[config.mk]
export PLATFORM = ihp-sg13g2
export DESIGN_NAME = frame_rr_arbiter
export DESIGN_NICKNAME = d
export VERILOG_FILES = /design/src/rtl/frame_rr_arbiter.sv
export SDC_FILE = /design/constraint.sdc
export NUM_CORES = 2
export LEC_CHECK = 0
export BUFFER_PORTS_ARGS = -buffer_cell sg13g2_buf_2
export CAP_MARGIN = 20
export CORE_ASPECT_RATIO = 1.75
export CORE_MARGIN = 20
export CORE_UTILIZATION = 30
export CTS_CLUSTER_SIZE = 5
export DETAILED_ROUTE_END_ITERATION = 16
export PLACE_DENSITY_LB_ADDON = 0.08
export SLEW_MARGIN = 20
export SYNTH_ARGS = -nofsm -noshare
export SYNTH_HDL_FRONTEND = slang
export SYNTH_SLANG_ARGS = --single-unit
[constraint.sdc]
create_clock -name clk -period 2.31 [get_ports clk]
set_input_delay 0.231 -clock clk [delete_from_list [all_inputs] [get_ports clk]]
set_output_delay 0.231 -clock clk [all_outputs]
set_load 0.02 [all_outputs]
[src/rtl/frame_rr_arbiter.sv]
// frame_rr_arbiter: two store-and-forward frame FIFOs (one per source port)
// merged onto a single valid/ready stream by a round-robin arbiter that
// grants whole frames. Frames that overflow a FIFO are dropped and counted.
module frame_rr_arbiter #(
  parameter int DATA_W = 64,
  parameter int DEPTH  = 16,
  parameter int CNT_W  = 16
) (
  input  logic              clk,
  input  logic              rst_n,
  input  logic              s0_valid,
  input  logic              s0_last,
  input  logic [DATA_W-1:0] s0_data,
  input  logic              s1_valid,
  input  logic              s1_last,
  input  logic [DATA_W-1:0] s1_data,
  output logic              m_valid,
  output logic              m_last,
  output logic [DATA_W-1:0] m_data,
  output logic              m_src,
  input  logic              m_ready,
  output logic [CNT_W-1:0]  drop_cnt0,
  output logic [CNT_W-1:0]  drop_cnt1,
  output logic              busy
);
  localparam int AW = $clog2(DEPTH);
  localparam int PW = AW + 1;

  typedef enum logic [1:0] {IDLE = 2'd0, SEND0 = 2'd1, SEND1 = 2'd2} state_t;

  // Each FIFO entry is {last, data}
  logic [DATA_W:0]   r_mem [2][DEPTH];
  logic [PW-1:0]     r_wr  [2];
  logic [PW-1:0]     r_cm  [2];
  logic [PW-1:0]     r_rd  [2];
  logic [1:0]        r_drop;
  logic [CNT_W-1:0]  r_cnt [2];
  state_t            r_state;
  logic              r_last_grant;

  state_t            w_next;
  logic [1:0]        w_s_valid;
  logic [1:0]        w_s_last;
  logic [DATA_W-1:0] w_s_data [2];
  logic [1:0]        w_full;
  logic [1:0]        w_acc;
  logic [1:0]        w_avail;
  logic [1:0]        w_rd_inc;
  logic [DATA_W:0]   w_rd_word [2];

  // Saturating increment for the drop counters
  function automatic logic [CNT_W-1:0] sat_inc(input logic [CNT_W-1:0] c);
    return (&c) ? c : c + CNT_W'(1);
  endfunction

  assign w_s_valid   = {s1_valid, s0_valid};
  assign w_s_last    = {s1_last, s0_last};
  assign w_s_data[0] = s0_data;
  assign w_s_data[1] = s1_data;
  assign drop_cnt0   = r_cnt[0];
  assign drop_cnt1   = r_cnt[1];

  // Per-port status: full uses the read pointer before this cycle's read,
  // so a word arriving on the same edge as a read is judged conservatively.
  always_comb begin
    w_full  = '0;
    w_acc   = '0;
    w_avail = '0;
    for (int k = 0; k < 2; k++) begin
      w_full[k]    = ((r_wr[k] - r_rd[k]) == PW'(DEPTH));
      w_acc[k]     = w_s_valid[k] && !r_drop[k] && !w_full[k];
      w_avail[k]   = (r_cm[k] != r_rd[k]);
      w_rd_word[k] = r_mem[k][r_rd[k][AW-1:0]];
    end
  end

  // FIFO storage: written only for accepted words; contents need no reset
  // because the pointers define what is valid.
  always_ff @(posedge clk) begin
    for (int k = 0; k < 2; k++) begin
      if (rst_n && w_acc[k]) begin
        r_mem[k][r_wr[k][AW-1:0]] <= {w_s_last[k], w_s_data[k]};
      end
    end
  end

  // Pointer, drop-mode and drop-counter update per port
  always_ff @(posedge clk) begin
    if (!rst_n) begin
      for (int k = 0; k < 2; k++) begin
        r_wr[k]  <= '0;
        r_cm[k]  <= '0;
        r_rd[k]  <= '0;
        r_cnt[k] <= '0;
      end
      r_drop <= '0;
    end else begin
      for (int k = 0; k < 2; k++) begin
        if (w_rd_inc[k]) begin
          r_rd[k] <= r_rd[k] + PW'(1);
        end
        if (w_s_valid[k]) begin
          if (r_drop[k]) begin
            // Discard the rest of an overflowed frame, through its last word
            if (w_s_last[k]) begin
              r_drop[k] <= 1'b0;
            end
          end else if (!w_full[k]) begin
            r_wr[k] <= r_wr[k] + PW'(1);
            if (w_s_last[k]) begin
              r_cm[k] <= r_wr[k] + PW'(1);
            end
          end else begin
            // Overflow: roll the partial frame back to the last commit point
            r_wr[k]  <= r_cm[k];
            r_cnt[k] <= sat_inc(r_cnt[k]);
            if (!w_s_last[k]) begin
              r_drop[k] <= 1'b1;
            end
          end
        end
      end
    end
  end

  // Arbiter state register and round-robin history
  always_ff @(posedge clk) begin
    if (!rst_n) begin
      r_state      <= IDLE;
      r_last_grant <= 1'b1;
    end else begin
      r_state <= w_next;
      if (m_valid && m_ready && m_last) begin
        r_last_grant <= m_src;
      end
    end
  end

  // Next-state: grant whole frames, alternating when both ports are ready
  always_comb begin
    w_next = r_state;
    case (r_state)
      IDLE: begin
        if (w_avail[0] && w_avail[1]) begin
          w_next = r_last_grant ? SEND0 : SEND1;
        end else if (w_avail[0]) begin
          w_next = SEND0;
        end else if (w_avail[1]) begin
          w_next = SEND1;
        end
      end
      SEND0: if (m_ready && w_rd_word[0][DATA_W]) w_next = IDLE;
      SEND1: if (m_ready && w_rd_word[1][DATA_W]) w_next = IDLE;
      default: w_next = IDLE;
    endcase
  end

  // Outputs: present the head word of the granted FIFO
  always_comb begin
    m_valid  = 1'b0;
    m_last   = 1'b0;
    m_data   = '0;
    m_src    = 1'b0;
    w_rd_inc = '0;
    case (r_state)
      SEND0: begin
        m_valid     = 1'b1;
        {m_last, m_data} = w_rd_word[0];
        w_rd_inc[0] = m_ready;
      end
      SEND1: begin
        m_valid     = 1'b1;
        {m_last, m_data} = w_rd_word[1];
        m_src       = 1'b1;
        w_rd_inc[1] = m_ready;
      end
      default: ;
    endcase
    busy = (r_state != IDLE) || (|w_avail);
  end

endmodule
---- Word level (Yosys, flattened, before mapping) ----
Memory sizes are Yosys's and may differ from the RTL's.
Cells that the tools add are included.
storage, ports and cells
  flip-flop bits (word level) ............. 5
  bits in writable memories ............... 2142
  memories ................................ 5
operators by class
  $add $sub $neg .......................... 8
  $lt $le $gt $ge ......................... 6
  equality and inequality tests ........... 9
  muxes and demuxes ....................... 84
  bitwise operators ....................... 14
  reduce and logical (&&, ||, !) cells .... 25
memory list
  name   depth  width  read ports  clocked after Yosys merged registers in  wr ports  line  source
  r_mem  2      1040   2           0                                        2         32    logic [DATA_W:0] r_mem [2][DEPTH];
  r_cnt  2      16     2           0                                        2         37    logic [CNT_W-1:0] r_cnt [2];
  r_cm   2      5      2           0                                        2         34    logic [PW-1:0] r_cm [2];
  r_rd   2      5      2           0                                        2         35    logic [PW-1:0] r_rd [2];
  r_wr   2      5      2           0                                        2         33    logic [PW-1:0] r_wr [2];
operators with widths
  kind                                                                          number
  1040-bit two-way mux                                                          2
  65-bit binary-select mux with 4-bit select                                    2
  65-bit demux with 4-bit select                                                2
  65-bit two-way mux                                                            6
  64-bit case mux with 2 select lines                                           1
  16-bit two-way mux                                                            4
  1-bit two-way mux                                                             51
  5-bit two-way mux                                                             8
  16-bit by 1-bit adder with 16-bit output, second input constant               2
  16-bit AND reduction                                                          2
  5-bit by 1-bit adder with 5-bit output, second input constant                 4
  5-bit >= comparator, second input constant                                    4
  4-bit NOT with 5-bit output                                                   4
  1-bit logical AND                                                             13
  2-bit two-way mux                                                             6
  5-bit == test, second input constant                                          2
  5-bit by 1-bit less-than comparator with 1-bit output, second input constant  2
  5-bit != test                                                                 2
  1-bit bitwise OR                                                              10
  5-bit subtractor                                                              2
  2-bit case mux with 3 select lines                                            1
  1-bit logical NOT                                                             4
  2-bit != test, second input constant                                          2
  4-bit != test, second input constant                                          1
  other kinds (8)                                                               9

---- Longest topological paths before layout ----
  depth in word-level cells ............... 9
  depth in mapped cells ................... 12

---- Least setup slack after synthesis ----
OpenSTA, ideal clock, no wires.
  path type ............................... reg2out
  from .................................... memory r_rd[0][0] (netlist bit)
  to ...................................... output m_data[10]
  data arrival time ....................... 1.335 ns
  data required time ...................... 2.079 ns
  slack ................................... 0.744 ns
  stages on the path, launching flop included .. 9
  cell sequence ........................... dfrbpq_1 buf_8 buf_4 buf_1 mux4_1 a22oi_1 nand2_1 a22oi_1 inv_1
RTL lines
  element          line  source
  start, declared  35
  end, declared    19    output logic [DATA_W-1:0] m_data,

==> results.py <==
metrics = {
    "timing": {
        "max_freq_mhz": 432,
        "fin_tns_setup_ns": -0.00572,
        "layout_setup_ws_ns": -0.00572,
        "maxSlewViolCount": 0,
        "worstMarginPinSlew_ns": 0.480,
        "min_period_ns": 2.32,
        "period_share_pct": 100,
        "rsz0062_at_grt": "true",
        "clock_skew_ns": 0.0245,
        "slew_headroom_pct": 80.9,
        "hold_viol": 0,
        "setup_viol": 1,
        "whs_ns": 0.305,
        "drv_fanout": 0,
    },
    "layout": {
        "design_area_mm2": 0.234,
        "mostFrequentLayoutCells": "tiehi, dfrbpq_1, mux2_1, buf_16, buf_1",
        "final_common_cell": "tiehi",
        "nets": 10074,
        "drive_above_1_share_pct": 15.9,
        "area_growth_pct": 29.1,
    },
    "global_routing": {
        "grt_pass1_vias": 66488,
        "antenna_found_initial": 23,
        "grt_start_max_net_pins": 9,
        "gr-usage-metal2_pct": 20.4,
        "track_usage_pct": 8.11,
        "grt_pass1_wl_mm": 605,
        "grtUsagemetal3_pct": 12.7,
        "gr-total-overflow": 0,
        "use_metal4_pct": 0.0667,
        "busiest_layer": "Metal2",
    },
    "floorplan": {
        "die_h_mm": 1.07,
        "die_w_um": 628,
        "initial_core_util_pct": 30.1,
        "std_cell_rows": 271,
        "dieArea_mm2": 0.671,
        "ioPinCount": 235,
        "core_mm2": 0.602,
        "n_tap_cell": 0,
    },
    "power_and_ir_drop": {
        "peakVddDrop_uv": 8330,
        "p_leak_nw": 24900,
        "total_power_mw": 117,
        "pwr_density_cell_mw_per_mm2": 500,
    },
    "detailed_routing": {
        "wire_per_inst_um": 43.6,
        "ant_nets": 0,
        "drtIter0Drc": 2241,
        "drt_wl_total_mm": 434,
        "num_vias": 59258,
        "drcViolationCount": 0,
        "vias_per_cell": 5.95,
        "dr.pass1.iters": 5,
    },
    "clocking": {
        "numClockSinks": 2147,
        "cts_tree": "done",
        "cts_buffers": 503,
        "cts_root_buf": "buf_16",
        "h-tree-depth": 6,
        "clk_pin_slew_ns": 0.02,
        "clk-insertion-delay-late_ns": 0.48,
        "cts.path.max_buffers": 4,
    },
    "place": {
        "routabilityCongestion": 0.479,
        "dp_hpwl_mm": 325,
        "place_area_mm2": 0.200,
        "pre_cts_ws_ns": -0.364,
        "port_buffers": 234,
    },
    "yosys": {
        "netlist_instances": 6485,
        "synth_compound_area_share_pct": 2.49,
        "synth-seq-cells": 2147,
        "muxShareOfSynthArea_pct": 31.7,
        "ys.flop_type": "dfrbpq_1",
        "syn-cell-area_mm2": 0.181,
        "synth_warnings": 1,
        "yosysUniqueCellTypes": 38,
        "syn_area_per_cell_um2": 28.0,
        "synth.yosys.seq_area_share_pct": 58.0,
        "synth-xor-area-share_pct": 0.296,
        "synth_comb_area_leader": "multiplexers",
        "synth-simple-area-share_pct": 1.75,
    },
    "setup_path": {
        "worstPathArrival_ns": 2.08,
        "cp.required_ns": 2.08,
        "crit_buf_inv": 6,
        "crit_family": "buffers and inverters",
        "cpMostUsedCell": "buf_2",
        "cp_slowest_stage_delay_ns": 0.34,
        "path_class": "flop to output port",
        "path_cells": "buf_2 -> buf_8 -> buf_8 -> buf_2 -> mux4_1 -> a22oi_1 -> nand2_1 -> a22oi_1 -> inv_1 -> buf_2",
        "start_kind": "flop",
        "critPathCaptureType": "output port",
        "slowest_stage": "a22oi_1",
        "path_max_fanout": 6,
    },
    "run": {
        "drv_cap": 0,
    },
    "run_status": {
        "violations": "setup timing",
        "outcome": "finished, violations left",
    },
    "hold_path": {
        "hp-class": "flop to flop",
    },
}
timing repair:
| item | 4_1_cts | 5_1_grt |
|---|---|---|
| hold buffers | 136 | 0 |
| resized for setup | 666 | 174 |
| setup endpoints to repair | 131 | 154 |
| setup buffers | 75 | 80 |
| pin swaps | 192 | 128 |
| endpoints found under the hold margin | 1391 | 0 |
synthesized netlist by cell type, drive strengths merged, types with 12 or more instances:
| cell type | number | area (um^2) |
|---|---|---|
| xor2 | 25 | 363 |
| nand3 | 26 | 236 |
| xnor2 | 12 | 174 |
| o21ai | 53 | 481 |
| nand2b | 13 | 118 |
| inv | 80 | 437 |
| nor2 | 53 | 392 |
| a21oi | 39 | 365 |
| nand2 | 171 | 1260 |
| buf | 816 | 9970 |
| nor3 | 20 | 203 |
| mux2 | 2084 | 37800 |
| nor4 | 12 | 152 |
| mux4 | 519 | 19800 |
| a22oi | 327 | 3550 |
| and2 | 22 | 200 |
| nor2b | 19 | 172 |
| dfrbpq | 2147 | 105000 |
final cells by class:
type,count,area (um^2)
Multi-Input combinational cell,3441,66200
Antenna cell,5,27.2
Tie cell,2147,15600
Timing Repair Buffer,1619,23000
Sequential cell,2147,105000
Inverter,80,474
Clock buffer,522,23700
Fill cell,35403,368000
per-stage QoR:
stage	utilization [%]	instances
CTS	38.5	9891
global route	38.9	9956
detailed placement	33.3	9165
floorplan	-	8631
global placement	33.3	9165
finish	38.9	9961
state kept, by name (all words and copies together) (netlist names):
name	cells
r_last_grant	1
r_state	2
r_mem	2080
r_wr	10
r_drop	2
r_cnt	32
r_cm	10
r_rd	10
report_power, final:
group          internal [mW]  switching (mW)  total (mW)
clock                   32.7            14.2        46.9
combinational           7.60            4.99        12.6
sequential              56.0            1.48        57.5
logic make-up (layout without fill, tap and decap cells):
logic type / Yosys count / after routing
muxes: 2603 / 2603
xor gates and xnor gates: 37 / 37
and+or+nand+nor: 373 / 373
AOI/OAI and AO/OA: 428 / 428
DFF: 2147 / 2147
other: 1 / 2152
buffers and inverters: 896 / 2221
worst reg2reg max path, stage delays in order (launching register included):
cell	delay, ns
dfrbpq_2	0.23
buf_8	0.10
buf_2	0.08
buf_1	0.08
xor2_1	0.19
nor2_2	0.11
a21oi_2	0.18
and2_1	0.15
nand3_1	0.29
buf_8	0.20
buf_4	0.13
buf_2	0.17
mux2_1	0.17
final timing paths:
kind                                                 start                         end  slack [ns]  depth (start not counted)
worst min register to register  r_cnt[0][19]$_SDFFCE_PN0P_  r_cnt[0][19]$_SDFFCE_PN0P_        0.31                          1
worst min-delay path            r_cnt[0][19]$_SDFFCE_PN0P_  r_cnt[0][19]$_SDFFCE_PN0P_        0.31                          1
worst max-delay path              r_rd[0][6]$_SDFFCE_PN0P_                  m_data[21]      -0.006                         10
worst max register to register    r_rd[0][6]$_SDFFCE_PN0P_    r_mem[0][1435]$_DFFE_PP_        0.12                         12
layer usage:
layer   up-vias  wire, um
Metal1    31052         -
Metal2    27708    245000
Metal3      480    185000
Metal4       18      3900
Metal5        -       143
(Power assumes the default switching activity.)
